File: src/rtl/reu_dma_seq_if.sv
// Bus bundle between the REU register file / C64 bus side and the transfer sequencer.
// The slave modport is the sequencer's view; master is the environment's view.
interface reu_dma_seq_if;
  logic       Execute;
  logic [1:0] XferType;
  logic       Length1;
  logic       BA;
  logic [7:0] CDIn;
  logic [7:0] RAMDIn;
  logic       DMA;
  logic       CRW;
  logic [7:0] CDOut;
  logic       CDOE;
  logic [7:0] RAMDOut;
  logic       RAMWE;
  logic       NextCA;
  logic       NextREUA;
  logic       VerifyErr;
  logic       XferEnd;
  logic       Busy;

  modport master (
    output Execute, XferType, Length1, BA, CDIn, RAMDIn,
    input  DMA, CRW, CDOut, CDOE, RAMDOut, RAMWE,
    input  NextCA, NextREUA, VerifyErr, XferEnd, Busy
  );

  modport slave (
    input  Execute, XferType, Length1, BA, CDIn, RAMDIn,
    output DMA, CRW, CDOut, CDOE, RAMDOut, RAMWE,
    output NextCA, NextREUA, VerifyErr, XferEnd, Busy
  );
endinterface

File: src/rtl/reu_dma_seq.sv
// REU transfer sequencer: owns the C64 bus via DMA and moves bytes for stash,
// fetch, swap and verify. State advances on the falling edge of PHI2.
module reu_dma_seq #(
  parameter int unsigned START_WAIT = 1
) (
  input  logic          PHI2,
  input  logic          Reset,
  reu_dma_seq_if.slave  bus
);

  typedef enum logic [2:0] {
    S_IDLE  = 3'd0,
    S_WAIT  = 3'd1,
    S_MOVE  = 3'd2,
    S_SWAPR = 3'd3,
    S_SWAPW = 3'd4,
    S_END   = 3'd5
  } state_t;

  localparam logic [1:0] T_STASH  = 2'b00;
  localparam logic [1:0] T_FETCH  = 2'b01;
  localparam logic [1:0] T_SWAP   = 2'b10;
  localparam logic [1:0] T_VERIFY = 2'b11;
  localparam logic [1:0] C_START  = 2'(START_WAIT);

  function automatic logic f_byte_miss(input logic [7:0] a, input logic [7:0] b);
    return (a != b);
  endfunction

  state_t     r_state;
  logic [1:0] r_typ;
  logic [1:0] r_cnt;
  logic [7:0] r_cbuf;
  logic [7:0] r_rbuf;
  logic       r_verr;
  logic       w_miss;

  assign w_miss = f_byte_miss(bus.CDIn, bus.RAMDIn);

  // Transfer state machine; BA low freezes every bus-owning state.
  always_ff @(negedge PHI2 or posedge Reset) begin
    if (Reset) begin
      r_state <= S_IDLE;
      r_typ   <= 2'b00;
      r_cnt   <= 2'd0;
      r_cbuf  <= 8'h00;
      r_rbuf  <= 8'h00;
      r_verr  <= 1'b0;
    end else begin
      case (r_state)
        S_IDLE: begin
          if (bus.Execute) begin
            r_state <= S_WAIT;
            r_typ   <= bus.XferType;
            r_cnt   <= C_START;
            r_verr  <= 1'b0;
          end
        end
        S_WAIT: begin
          if (bus.BA) begin
            if (r_cnt == 2'd0) begin
              r_state <= (r_typ == T_SWAP) ? S_SWAPR : S_MOVE;
            end else begin
              r_cnt <= r_cnt - 2'd1;
            end
          end
        end
        S_MOVE: begin
          if (bus.BA) begin
            if ((r_typ == T_VERIFY) && w_miss) begin
              r_verr  <= 1'b1;
              r_state <= S_END;
            end else if (bus.Length1) begin
              r_state <= S_END;
            end
          end
        end
        S_SWAPR: begin
          if (bus.BA) begin
            r_cbuf  <= bus.CDIn;
            r_rbuf  <= bus.RAMDIn;
            r_state <= S_SWAPW;
          end
        end
        S_SWAPW: begin
          if (bus.BA) begin
            r_state <= bus.Length1 ? S_END : S_SWAPR;
          end
        end
        S_END: begin
          r_state <= S_IDLE;
          r_verr  <= 1'b0;
        end
        default: begin
          r_state <= S_IDLE;
        end
      endcase
    end
  end

  // Output decode from registered state and BA; fetch data passes straight through.
  always_comb begin
    bus.DMA       = 1'b0;
    bus.CRW       = 1'b1;
    bus.CDOut     = 8'h00;
    bus.CDOE      = 1'b0;
    bus.RAMDOut   = 8'h00;
    bus.RAMWE     = 1'b0;
    bus.NextCA    = 1'b0;
    bus.NextREUA  = 1'b0;
    bus.VerifyErr = 1'b0;
    bus.XferEnd   = 1'b0;
    bus.Busy      = (r_state != S_IDLE);
    case (r_state)
      S_IDLE: begin
        bus.DMA = 1'b0;
      end
      S_WAIT: begin
        bus.DMA = 1'b1;
      end
      S_MOVE: begin
        bus.DMA      = 1'b1;
        bus.CRW      = (r_typ != T_FETCH);
        bus.CDOE     = (r_typ == T_FETCH) && bus.BA;
        bus.CDOut    = (r_typ == T_FETCH) ? bus.RAMDIn : 8'h00;
        bus.RAMWE    = (r_typ == T_STASH) && bus.BA;
        bus.RAMDOut  = (r_typ == T_STASH) ? bus.CDIn : 8'h00;
        bus.NextCA   = bus.BA;
        bus.NextREUA = bus.BA;
      end
      S_SWAPR: begin
        bus.DMA = 1'b1;
      end
      S_SWAPW: begin
        bus.DMA      = 1'b1;
        bus.CRW      = 1'b0;
        bus.CDOE     = bus.BA;
        bus.CDOut    = r_rbuf;
        bus.RAMWE    = bus.BA;
        bus.RAMDOut  = r_cbuf;
        bus.NextCA   = bus.BA;
        bus.NextREUA = bus.BA;
      end
      S_END: begin
        bus.XferEnd   = 1'b1;
        bus.VerifyErr = r_verr;
      end
      default: begin
        bus.DMA = 1'b0;
      end
    endcase
  end

endmodule

File: src/flat_wrapper.sv
// flat-port wrapper written by rule: the top's interface ports become plain ports
module reu_dma_seq_flat 
#(
  parameter int unsigned START_WAIT = 1
)
  (PHI2, Reset, bus_Execute, bus_XferType, bus_Length1, bus_BA, bus_CDIn, bus_RAMDIn, bus_DMA, bus_CRW, bus_CDOut, bus_CDOE, bus_RAMDOut, bus_RAMWE, bus_NextCA, bus_NextREUA, bus_VerifyErr, bus_XferEnd, bus_Busy);
  reu_dma_seq_if bus_i ();
  input  logic PHI2;
  input  logic Reset;
  input wire logic [$bits(bus_i.Execute)-1:0] bus_Execute;
  input wire logic [$bits(bus_i.XferType)-1:0] bus_XferType;
  input wire logic [$bits(bus_i.Length1)-1:0] bus_Length1;
  input wire logic [$bits(bus_i.BA)-1:0] bus_BA;
  input wire logic [$bits(bus_i.CDIn)-1:0] bus_CDIn;
  input wire logic [$bits(bus_i.RAMDIn)-1:0] bus_RAMDIn;
  output wire logic [$bits(bus_i.DMA)-1:0] bus_DMA;
  output wire logic [$bits(bus_i.CRW)-1:0] bus_CRW;
  output wire logic [$bits(bus_i.CDOut)-1:0] bus_CDOut;
  output wire logic [$bits(bus_i.CDOE)-1:0] bus_CDOE;
  output wire logic [$bits(bus_i.RAMDOut)-1:0] bus_RAMDOut;
  output wire logic [$bits(bus_i.RAMWE)-1:0] bus_RAMWE;
  output wire logic [$bits(bus_i.NextCA)-1:0] bus_NextCA;
  output wire logic [$bits(bus_i.NextREUA)-1:0] bus_NextREUA;
  output wire logic [$bits(bus_i.VerifyErr)-1:0] bus_VerifyErr;
  output wire logic [$bits(bus_i.XferEnd)-1:0] bus_XferEnd;
  output wire logic [$bits(bus_i.Busy)-1:0] bus_Busy;
  assign bus_i.Execute = bus_Execute;
  assign bus_i.XferType = bus_XferType;
  assign bus_i.Length1 = bus_Length1;
  assign bus_i.BA = bus_BA;
  assign bus_i.CDIn = bus_CDIn;
  assign bus_i.RAMDIn = bus_RAMDIn;
  assign bus_DMA = bus_i.DMA;
  assign bus_CRW = bus_i.CRW;
  assign bus_CDOut = bus_i.CDOut;
  assign bus_CDOE = bus_i.CDOE;
  assign bus_RAMDOut = bus_i.RAMDOut;
  assign bus_RAMWE = bus_i.RAMWE;
  assign bus_NextCA = bus_i.NextCA;
  assign bus_NextREUA = bus_i.NextREUA;
  assign bus_VerifyErr = bus_i.VerifyErr;
  assign bus_XferEnd = bus_i.XferEnd;
  assign bus_Busy = bus_i.Busy;
  reu_dma_seq #(.START_WAIT(START_WAIT)) u_core (.PHI2(PHI2), .Reset(Reset), .bus(bus_i));
endmodule
File: config.mk
export PLATFORM = ihp-sg13g2
export DESIGN_NAME = reu_dma_seq_flat
export DESIGN_NICKNAME = d
export VERILOG_FILES = /design/src/rtl/reu_dma_seq_if.sv /design/src/rtl/reu_dma_seq.sv /design/src/flat_wrapper.sv
export SDC_FILE = /design/constraint.sdc
export NUM_CORES = 1
export LEC_CHECK = 0
export ABC_AREA = 0
export BUFFER_PORTS_ARGS = -buffer_cell sg13g2_buf_2
export CAP_MARGIN = 0
export CELL_PAD_IN_SITES_DETAIL_PLACEMENT = 1
export CELL_PAD_IN_SITES_GLOBAL_PLACEMENT = 1
export CORE_ASPECT_RATIO = 1.1
export CORE_UTILIZATION = 42
export CTS_BUF_LIST = sg13g2_buf_16
export CTS_CLUSTER_SIZE = 6
export DETAILED_ROUTE_END_ITERATION = 6
export GPL_TIMING_DRIVEN = 0
export MAX_ROUTING_LAYER = Metal4
export PLACE_DENSITY = 0.94
export SYNTH_ARGS = -nofsm -noshare
export SYNTH_HDL_FRONTEND = slang
export SYNTH_SLANG_ARGS = --single-unit
File: constraint.sdc
create_clock -name PHI2 -period 1.3 [get_ports PHI2]
set_input_delay 0.39 -clock PHI2 [delete_from_list [all_inputs] [get_ports PHI2]]
set_output_delay 0.39 -clock PHI2 [all_outputs]
set_load 0.01 [all_outputs]
==> metrics.csv, run 1 <==
stage,metric,value,unit
floorplan,num rows,22,
global_route,GRT Total Usage,13.1,%
yosys,mapped cell area,2790,um2
timing,Final WS setup,-998,ps
power,worst vdd ir,6.19,mV
timing,RSZ-0062 raised after global routing,yes,
floorplan,Tap Count,0,
yosys,Synth Instances,166,
finish,Nets,305,
route,final WL,10.7,mm
timing,worst-margin pin slew,226,ps
worst_setup_path,crit path max fanout,8,
outcome,status,finished with violations,
timing,count of final hold-check violations,0,
flow_run,max-cap viol count,0,
clock_tree,"Clk pin slew, worst setup/hold paths",40,ps
global_route,first-pass GRT wire length,13.4,mm
power,P per Cell Area,1010,nW/um2
clock_tree,CTS tree,built,
clock_tree,CTS sink cnt,24,
global_route,largest net degree at the start of global routing,9,
finish,Area growth syn-to-layout,66.3,%
timing,pins over their fanout limit,0,
worst_setup_path,CP Launch Type,register,
timing,Max Slew Vio Count,0,
yosys,post-synthesis register bit count,24,
worst_hold_path,Hold Path Class,register to register,
timing,final setup violation count,51,
route,via/cell ratio,6.73,
floorplan,die outline width,113,um
finish,final core utilization,72.3,%
power,total power,0.00468,W
clock_tree,Clock Path Buffers,2,
floorplan,core box area,6430,um2
global_route,initial antenna violation count,0,
floorplan,Ports,48,
route,post-DR wirelength/cell,38.3,um
power,Leakage,132,nW
finish,"commonest non-fill, non-tap cells in the layout","inv_1 (43), buf_2 (35), buf_1 (25), buf_8 (21), dfrbpq_1 (21)",
clock_tree,cts bufs inserted,5,
route,Remaining DRCs,0,
worst_setup_path,WP data required,910,ps
clock_tree,Root Buffer,buf_16,
route,DR iter-0 viols,119,
yosys,Yosys warnings,1,
placement,Port Buffers,46,
floorplan,Starting Density,43.5,%
global_route,vias in the first global route,1760,
global_route,grt total ovfl,0,
floorplan,die area,13600,um2
floorplan,Die H,121,um
finish,"most common cell after layout, fill and taps aside",inv_1,
route,drt pass-1 iters,4,
worst_setup_path,Critical Path End Type,output pin,
yosys,sequential share of the synthesized area,42.1,%
clock_tree,Clock Latency Late Sink,190,ps
yosys,Unique masters post-synth,30,
finish,area of the multi-input gates,1380,um2
timing,Slew headroom,91.0,%
worst_setup_path,CP arrival,1910,ps
clock_tree,H-Tree Depth,2,
placement,HPWL Detailed,5.23,mm
finish,layout cell share with drive strength beyond 1,37.5,%
worst_setup_path,Crit Path Class,register to output pin,
clock_tree,CTS hold repair buffers,0,
yosys,synthesized area per cell,16.8,um2
outcome,failing checks,negative setup slack,
route,antenna-violating nets left,0,
finish,Antenna Cells,0,
timing,Worst Skew,15.4,ps
finish,fillcell total,388,
yosys,Mapped Nets,189,
route,total number of vias,1884,
finish,Reg area,1180,um2
placement,GP Congestion,0.627,
state kept, by name, indices dropped and copies added, names as in the netlist:
signal          flops
u_core.r_cbuf       8
u_core.r_cnt        2
u_core.r_rbuf       8
u_core.r_state      3
u_core.r_typ        2
u_core.r_verr       1
where the power goes:
| part | switching [W] | internal, W |
|---|---|---|
| combinational | 0.000882 | 0.00106 |
| clock | 0.000412 | 0.000621 |
| sequential | 0.000197 | 0.00150 |
worst max-delay path, cell delays in order (launching register included):
cell      delay [ps]
dfrbpq_2         200
buf_8             80
buf_16            70
nand2b_2         140
nor4_2           200
buf_8            150
a22oi_1           80
inv_1             50
buf_2             80
final cells by class:
type | count | area share [%]
buffer | 7 | 3.16
clock buffer | 5 | 4.88
clock inverter | 24 | 2.81
inverter | 23 | 3.16
multi-input combinational | 110 | 29.6
sequential | 24 | 25.4
timing repair buffer | 87 | 30.9
cell families after synthesis:
group | synth area share [%]
AO/OA/AOI/OAI | 14.2
XOR/XNOR | 4.68
buffers and inverters | 10.7
flip-flops | 42.1
multiplexers | 12.7
AND/OR/NAND/NOR | 15.5
worst paths after layout:
check	slack, ps	start	end	cells after the start
min in group asynchronous	1080	Reset	u_core.r_typ[0]$_DFFE_NP0P_	2
hold reg to reg	320	u_core.r_cnt[1]$_DFFE_NP0P_	u_core.r_cnt[1]$_DFFE_NP0P_	1
hold / removal	320	u_core.r_cnt[1]$_DFFE_NP0P_	u_core.r_cnt[1]$_DFFE_NP0P_	1
setup / recovery	-1000	u_core.r_state[2]$_DFFE_NP0P_	bus_CDOut[7]	8
max in group asynchronous	0	Reset	u_core.r_rbuf[0]$_DFFE_NP0P_	3
setup reg to reg	40	u_core.r_state[1]$_DFFE_NP0P_	u_core.r_cbuf[4]$_DFFE_NP0P_	8
cells in the mapped netlist (all sizes together):
cell	count	area share, %
a21o	3	1.4
a21oi	7	2.3
a221oi	4	2.1
a22oi	16	6.2
and2	5	1.6
buf	8	6.0
dfrbpq	24	42
inv	24	4.7
mux2	19	13
nand2	5	1.3
nand2b	7	2.5
nand3	2	0.65
nand3b	1	0.45
nor2	10	2.7
nor2b	4	1.3
nor3	1	0.32
nor4	6	3.1
o21ai	7	2.3
or2	3	1.0
or3	1	0.52
xnor2	1	0.52
xor2	8	4.2
timing repair:
action / in CTS / in global routing
setup endpoints to repair: 71 / 49
pin swaps: 17 / 22
setup buffers: 20 / 13
gates resized for setup: 56 / 21
metal layers:
metal	vias to the layer above	global-route usage (%)	wire (um)
Metal2	965	27.9	6130
Metal1	825	-	-
Metal3	94	11.5	3720
Metal4	0	0.537	885
Metal5	-	-	0
through the flow:
| step | hold slack [ps] | worst slack, ps | setup TNS [ps] | area, um2 | instances |
|---|---|---|---|---|---|
| 3_3_place_gp | 301 | -841 | -33640 | 3260 | 212 |
| 3_5_place_dp | 294 | -1120 | -48900 | 3350 | 224 |
| 2_1_floorplan | 268 | -598 | -21860 | 2840 | 166 |
| 5_1_grt | 331 | -1070 | -33560 | 4640 | 280 |
| 6_report | 318 | -998 | -31130 | 4640 | 280 |
| 4_1_cts | 304 | -930 | -27990 | 4300 | 269 |
(Power assumes the default switching activity.)
==> run 2, diff against run 1 <==
--- a/config.mk
+++ b/config.mk
@@ -18,6 +18,7 @@
 export GPL_TIMING_DRIVEN = 0
 export MAX_ROUTING_LAYER = Metal4
 export PLACE_DENSITY = 0.94
+export SETUP_SLACK_MARGIN = 0.3
 export SYNTH_ARGS = -nofsm -noshare
 export SYNTH_HDL_FRONTEND = slang
 export SYNTH_SLANG_ARGS = --single-unit
==> run 2 against run 1 <==
  * The run still ends with negative setup slack unresolved
  * Setup slack got worse by 140 ps
  * Clock power rose by 6%
  * Sequential power barely moved
  * Design area rose by 9.1%
  * Critical path depth rose by 1
  * Sequential share of layout area fell by 2.1 points
  * Clock skew rose by 16 ps
  * Combinational power rose by 13%
  * Critical path type unchanged
  * Critical endpoint is now bus_CDOut[0]
==> metrics.csv, run 2 (synthesis gave the netlist of run 1 again) <==
stage,metric,value,unit
floorplan,core box area,6430,um2
timing,worst-margin pin slew,224,ps
global_route,GRT Total Usage,14.1,%
placement,Port Buffers,46,
clock_tree,cts bufs inserted,5,
clock_tree,"Clk pin slew, worst setup/hold paths",40,ps
floorplan,die area,13600,um2
floorplan,Ports,48,
route,Remaining DRCs,0,
worst_setup_path,R2R Path End,u_core.r_cnt[0]$_DFFE_NP0P_,
worst_hold_path,HP Start,u_core.r_cnt[1]$_DFFE_NP0P_,
finish,Antenna Cells,0,
clock_tree,CTS sink cnt,24,
finish,Layout Cells excl Fill,301,
floorplan,Die H,121,um
global_route,first-pass GRT wire length,14.4,mm
flow_run,max-cap viol count,0,
floorplan,die outline width,113,um
timing,Worst Skew,31.3,ps
worst_setup_path,worst reg2reg setup slack,-160,ps
finish,Nets,326,
route,drt pass-1 iters,4,
outcome,status,finished with violations,
finish,Largest regs,"u_core.r_cbuf: 8 flops, u_core.r_rbuf: 8 flops, u_core.r_state: 3 flops",
clock_tree,H-Tree Depth,2,
worst_setup_path,Critical Path End Type,output pin,
route,antenna-violating nets left,0,
worst_setup_path,CP Launch Type,register,
power,worst vdd ir,9.62,mV
power,P per Cell Area,982,nW/um2
finish,Area growth syn-to-layout,81.5,%
floorplan,Tap Count,0,
finish,final instance area,5070,um2
timing,Slew headroom,91.1,%
clock_tree,Clock Latency Late Sink,210,ps
global_route,vias in the first global route,1878,
timing,Final WS setup,-1140,ps
timing,Max Slew Vio Count,0,
route,uppermost layer routed,Metal4,
finish,"most common cell after layout, fill and taps aside",buf_2,
route,final WL,11.9,mm
timing,pins over their fanout limit,0,
placement,HPWL Detailed,5.00,mm
worst_setup_path,crit path launch,u_core.r_state[2]$_DFFE_NP0P_,
global_route,largest net degree at the start of global routing,9,
finish,layout cell share with drive strength beyond 1,42.5,%
timing,final setup violation count,49,
placement,Inst Count DP,224,
route,Metal4 WL post-DR,1.11,mm
timing,count of final hold-check violations,0,
clock_tree,CTS tree,built,
worst_setup_path,reg-to-reg startpoint,u_core.r_state[2]$_DFFE_NP0P_,
placement,pre-CTS setup slack,-1100,ps
route,post-DR wirelength/cell,39.6,um
worst_setup_path,Crit Path Class,register to output pin,
placement,GP Congestion,0.631,
finish,final core utilization,78.9,%
clock_tree,Root Buffer,buf_16,
worst_hold_path,Hold Path Class,register to register,
placement,placed cell area,3370,um2
floorplan,Starting Density,43.5,%
worst_setup_path,critical path endpoint,bus_CDOut[0],
finish,fillcell total,359,
finish,"commonest non-fill, non-tap cells in the layout","buf_2 (48), inv_1 (43), buf_1 (26), buf_16 (24), dfrbpq_1 (21)",
worst_setup_path,R2R depth,10,
clock_tree,Clock Path Buffers,2,
route,total number of vias,2020,
route,wire length on Metal2,6.54,mm
worst_setup_path,CP arrival,2050,ps
route,via/cell ratio,6.71,
route,DR iter-0 viols,157,
power,Leakage,113,nW
floorplan,num rows,22,
global_route,initial antenna violation count,0,
worst_setup_path,crit path max fanout,8,
outcome,failing checks,negative setup slack,
route,WL Metal3,4.27,mm
global_route,grt total ovfl,0,
worst_setup_path,WP data required,910,ps
timing,RSZ-0062 raised after global routing,yes,
[run 2: changes by cell type in the layout (fill, tap and decap cells not counted), moves of 2 or more]
cell | before | now
buf_4 | 0 | 4
buf_8 | 21 | 18
buf_16 | 18 | 24
nor2_2 | 5 | 7
buf_2 | 35 | 48
nor2_1 | 5 | 3
[run 2: final cells by class]
cell class / count / area (um2) / area share [%]
plain buffers: 8 / 171 / 3.37
clock buffers: 5 / 227 / 4.48
clock inverters: 24 / 131 / 2.58
inverters: 23 / 171 / 3.37
multi-input cells: 110 / 1390 / 27.4
flip-flops and latches: 24 / 1180 / 23.3
repair buffers: 107 / 1800 / 35.5
[run 2: metal layers]
metal | vias to the layer above | global-route usage (%)
Metal5 | - | -
Metal3 | 141 | 13.0
Metal2 | 1010 | 28.7
Metal1 | 869 | -
Metal4 | 0 | 0.894
[run 2: through the flow]
step	TNS [ps]	power [W]	hold slack [ps]
final	-34230	0.00498	314
after global routing	-35940	0.00517	332
after CTS	-28840	0.00441	314
after detailed placement	-50980	0.00306	309
after global placement	-31810	0.00299	300
after floorplan	-21860	0.00264	268
[run 2: critical path, cell delays in order (launching register included)]
cell	delay [ps]
dfrbpq_2	200
buf_8	80
buf_16	70
nand2b_2	130
buf_1	100
nor4_2	160
buf_4	190
a22oi_1	100
inv_1	80
buf_2	100
[run 2: how the worst min path moves through the flow]
stage	endpoint	slack, ps	depth (start not counted)
2_1_floorplan	u_core.r_verr$_DFFE_NP0P_	270	2
3_3_place_gp	u_core.r_verr$_DFFE_NP0P_	300	2
3_5_place_dp	u_core.r_cnt[1]$_DFFE_NP0P_	310	1
4_1_cts	u_core.r_cnt[1]$_DFFE_NP0P_	310	1
5_1_grt	u_core.r_cnt[1]$_DFFE_NP0P_	330	1
6_report	u_core.r_cnt[1]$_DFFE_NP0P_	310	1
[run 2: report_power, final]
group          total, W  switching (W)  internal (W)
Clock           0.00109       0.000466      0.000622
Sequential      0.00168       0.000186       0.00150
Combinational   0.00220       0.000973       0.00123
Total           0.00498        0.00162       0.00335
[run 2: what timing repair did]
item                       4_1_cts  5_1_grt
setup endpoints to repair       73       73
gates resized for setup         74       31
setup buffers                   32       17
pin swaps                       20       23
hold buffers                     0        0
==> run 3, diff against run 2 <==
--- a/config.mk
+++ b/config.mk
@@ -11,13 +11,12 @@
 export CELL_PAD_IN_SITES_DETAIL_PLACEMENT = 1
 export CELL_PAD_IN_SITES_GLOBAL_PLACEMENT = 1
 export CORE_ASPECT_RATIO = 1.1
-export CORE_UTILIZATION = 42
+export CORE_UTILIZATION = 45
 export CTS_BUF_LIST = sg13g2_buf_16
 export CTS_CLUSTER_SIZE = 6
 export DETAILED_ROUTE_END_ITERATION = 6
 export GPL_TIMING_DRIVEN = 0
-export MAX_ROUTING_LAYER = Metal4
-export PLACE_DENSITY = 0.94
+export PLACE_DENSITY = 0.95
 export SETUP_SLACK_MARGIN = 0.3
 export SYNTH_ARGS = -nofsm -noshare
 export SYNTH_HDL_FRONTEND = slang
==> constraint.sdc (replaced) <==
create_clock -name PHI2 -period 3.05 [get_ports PHI2]
set_input_delay 0.915 -clock PHI2 [delete_from_list [all_inputs] [get_ports PHI2]]
set_output_delay 0.915 -clock PHI2 [all_outputs]
set_load 0.01 [all_outputs]
==> run 3 against run 2 <==
  * The run now fails in clock tree synthesis
  * Area after synthesis is the same
  * Synthesized cell count is the same
==> metrics.csv, run 3 <==
stage,metric,value,unit
outcome,status,stopped before the end,
outcome,Failed at,clock tree synthesis,
outcome,Err,[ERROR DPL-0033] detailed placement checks failed during check placement.,
placement,HPWL Detailed,5.47,mm
clock_tree,Clock Path Buffers,2,
yosys,main flop type after synthesis,dfrbpq_1,
placement,Inst Count DP,224,
clock_tree,CTS resizes,56,
placement,pre-CTS setup slack,-814,ps
clock_tree,H-Tree Depth,2,
yosys,post-synthesis register bit count,24,
placement,Port Buffers,46,
floorplan,Starting Density,47.3,%
yosys,Synth Instances,166,
clock_tree,CTS sink cnt,24,
yosys,most frequent cells after synthesis,"dfrbpq_1 (24), inv_1 (24), a22oi_1 (16), mux2_1 (13), nor2_1 (9)",
floorplan,Ports,48,
floorplan,die outline width,110,um
floorplan,num rows,21,
clock_tree,cts bufs inserted,5,
yosys,synth top area cells,"dfrbpq_1 (42%), mux2_1 (8.4%), a22oi_1 (6.2%)",
yosys,sequential share of the synthesized area,42.1,%
clock_tree,CTS hold repair buffers,0,
yosys,synthesized area per cell,16.8,um2
clock_tree,# Post-CTS Setup Buffers,73,
placement,GP Congestion,0.536,
yosys,cell taking the most area after synthesis,dfrbpq_1,
placement,placed cell area,3350,um2
yosys,Yosys warnings,1,
yosys,mapped cell area,2790,um2
yosys,Yosys top cell area share,42.1,%
yosys,Unique masters post-synth,30,
floorplan,Die H,118,um
clock_tree,Root Buffer,buf_16,
yosys,Mapped Nets,189,
run 3: cell families after synthesis:
family,Yosys count,share of synthesized area (%)
mux,19,12.7
flops,24,42.1
buf+inv,32,10.7
simple gates,45,15.5
compound gates,37,14.2
xor+xnor,9,4.68
run 3: per-stage QoR:
stage / utilization (%) / TNS, ps
3_3_place_gp: 55.2 / -13700
2_1_floorplan: - / -6180
3_5_place_dp: 56.7 / -24980
==> run 4, diff against run 3 <==
==> config.mk (replaced) <==
export PLATFORM = ihp-sg13g2
export DESIGN_NAME = reu_dma_seq_flat
export DESIGN_NICKNAME = d
export VERILOG_FILES = /design/src/rtl/reu_dma_seq_if.sv /design/src/rtl/reu_dma_seq.sv /design/src/flat_wrapper.sv
export SDC_FILE = /design/constraint.sdc
export NUM_CORES = 1
export LEC_CHECK = 0
export ABC_AREA = 0
export BUFFER_PORTS_ARGS = -buffer_cell sg13g2_buf_2
export CAP_MARGIN = 0
export CORE_AREA = 18 18 109 112
export DETAILED_ROUTE_END_ITERATION = 6
export DIE_AREA = 0 0 127 130
export GPL_TIMING_DRIVEN = 0
export PLACE_DENSITY_LB_ADDON = 0.15
export SYNTH_ARGS = -nofsm -noshare
export SYNTH_HDL_FRONTEND = slang
export SYNTH_SLANG_ARGS = --single-unit
==> run 4 against run 3 <==
  * The flow now finishes, with violations (negative setup slack)
==> metrics.csv, run 4 (synthesis gave the netlist of run 1 again) <==
stage,metric,value,unit
outcome,status,finished with violations,
outcome,failing checks,negative setup slack,
placement,Port Buffers,46,
route,final WL,6.68,mm
worst_setup_path,worst path cell trace,buf_8 > buf_16 > nand2b_2 > nor4_2 > buf_8 > nor2_2 > nor2_1 > buf_2,
floorplan,num rows,24,
global_route,vias in the first global route,1496,
placement,GP Congestion,0.505,
power,switching share of total power,29.1,%
timing,hold slack,293,ps
clock_tree,Clock Path Buffers,2,
power,P per Cell Area,389,nW/um2
route,Remaining DRCs,0,
worst_setup_path,Crit path top cell by count,buf_8,
clock_tree,CTS sink cnt,24,
global_route,GRT Total Usage,5.50,%
floorplan,Die H,130,um
timing,RSZ-0062 raised after global routing,yes,
power,Comb pwr share,43.3,%
timing,pins over their fanout limit,0,
worst_setup_path,Crit path buffers/inverters,4,
route,DR iter-0 viols,40,
clock_tree,H-Tree Depth,2,
flow_run,max-cap viol count,0,
worst_setup_path,Critical Path Max Stage Delay,190,ps
power,internal power,0.00112,W
global_route,first-pass GRT wire length,9.97,mm
route,wire length on Metal2,3.56,mm
finish,fillcell total,510,
timing,Final WS setup,-537,ps
timing,count of final hold-check violations,0,
clock_tree,cts bufs inserted,5,
global_route,largest net degree at the start of global routing,9,
power,worst vdd ir,3.15,mV
route,post-DR wirelength/cell,24.2,um
floorplan,Tap Count,0,
global_route,grt total ovfl,0,
floorplan,Starting Density,33.9,%
route,antenna-violating nets left,0,
worst_setup_path,CP max-delay cell,dfrbpq_2,
route,WL Metal3,2.96,mm
timing,setup TNS,-11770,ps
timing,final setup violation count,34,
finish,layout cell share with drive strength beyond 1,34.4,%
clock_tree,"Clk pin slew, worst setup/hold paths",30,ps
finish,"commonest non-fill, non-tap cells in the layout","inv_1 (44), buf_2 (43), buf_1 (28), dfrbpq_1 (21), a22oi_1 (16)",
clock_tree,CTS tree,built,
floorplan,die area,16500,um2
worst_setup_path,Crit Path Class,register to output pin,
worst_setup_path,Top delay family on crit path,buffers and inverters,
power,Leakage,285,nW
worst_setup_path,crit path max fanout,8,
route,total number of vias,1498,
timing,Worst Skew,7.39,ps
finish,Largest regs,"u_core.r_cbuf: 8 flops, u_core.r_rbuf: 8 flops, u_core.r_state: 3 flops",
timing,Slew headroom,90.8,%
timing,worst-margin pin slew,231,ps
route,Metal4 WL post-DR,158,um
route,via/cell ratio,5.43,
clock_tree,Root Buffer,buf_4,
power,switching power,0.000461,W
worst_setup_path,CP Launch Type,register,
worst_setup_path,WP data required,2130,ps
finish,Nets,301,
power,Seq pwr share,44.5,%
finish,Antenna Cells,0,
power,Clock power frac,12.2,%
worst_setup_path,CP arrival,2670,ps
floorplan,core box area,8230,um2
finish,"most common cell after layout, fill and taps aside",inv_1,
finish,Area growth syn-to-layout,46.0,%
placement,HPWL Detailed,4.78,mm
power,total power,0.00158,W
route,drt pass-1 iters,4,
floorplan,Ports,48,
worst_setup_path,Critical Path End Type,output pin,
timing,Max Slew Vio Count,0,
global_route,initial antenna violation count,0,
floorplan,die outline width,127,um
clock_tree,Clock Latency Late Sink,200,ps
worst_hold_path,Hold Path Class,register to register,
route,uppermost layer routed,Metal4,
## run 4: per-stage QoR
step / setup WS [ps] / cell area (um2) / cells / utilization, %
detailed placement: -831 / 3330 / 224 / 40.5
global route: -637 / 4080 / 276 / 49.5
global placement: -558 / 3250 / 212 / 39.5
finish: -537 / 4080 / 276 / 49.5
floorplan: -248 / 2830 / 166 / -
CTS: -591 / 3860 / 263 / 46.9
## run 4: tightest hold or removal path, delay by kind of cell, from the launching register on
family         cells  cell delay (ps)
flip-flops         1              170
AO/OA/AOI/OAI      2               90
## run 4: final cells by class
cell class | instances | area [um2] | area share, %
flip-flops and latches | 24 | 1180 | 29.0
clock buffers | 5 | 72.6 | 1.78
plain buffers | 7 | 176 | 4.32
repair buffers | 83 | 1020 | 25.0
inverters | 23 | 131 | 3.20
multi-input cells | 110 | 1370 | 33.6
clock inverters | 24 | 131 | 3.20
## run 4: final timing paths
kind                                               start                       endpoint  slack [ps]  cells past startpoint
hold reg to reg                u_core.r_verr$_DFFE_NP0P_      u_core.r_verr$_DFFE_NP0P_         290                      2
setup / recovery           u_core.r_state[2]$_DFFE_NP0P_                       bus_CDOE        -540                      8
min in group asynchronous                          Reset  u_core.r_state[1]$_DFFE_NP0P_        2630                      3
max in group asynchronous                          Reset   u_core.r_cbuf[7]$_DFFE_NP0P_         110                      4
setup reg to reg           u_core.r_state[1]$_DFFE_NP0P_   u_core.r_cbuf[6]$_DFFE_NP0P_        1880                      7
hold / removal                 u_core.r_verr$_DFFE_NP0P_      u_core.r_verr$_DFFE_NP0P_         290                      2
## run 4: what timing repair did
action | CTS | global route
setup buffers | 13 | 15
gates resized for setup | 37 | 8
endpoints found under the setup margin | 44 | 42
hold buffers | 0 | 0
pin swaps | 9 | 21
endpoints found under the hold margin | 0 | 0
## run 4: routing by layer
metal | vias to the layer above | global-route usage [%]
Metal1 | 814 | -
Metal3 | 32 | 8.89
Metal5 | - | 0
Metal4 | 0 | 0
Metal2 | 652 | 13.6
## run 4: power groups by stage
stage | logic (W) | registers (W) | clock network, W
after floorplan | 0.000395 | 0.000687 | 0.0000349
final | 0.000686 | 0.000706 | 0.000193
after global placement | 0.000538 | 0.000707 | 0.0000349
after global routing | 0.000746 | 0.000719 | 0.000221
after CTS | 0.000654 | 0.000709 | 0.000194
after detailed placement | 0.000552 | 0.000704 | 0.0000349
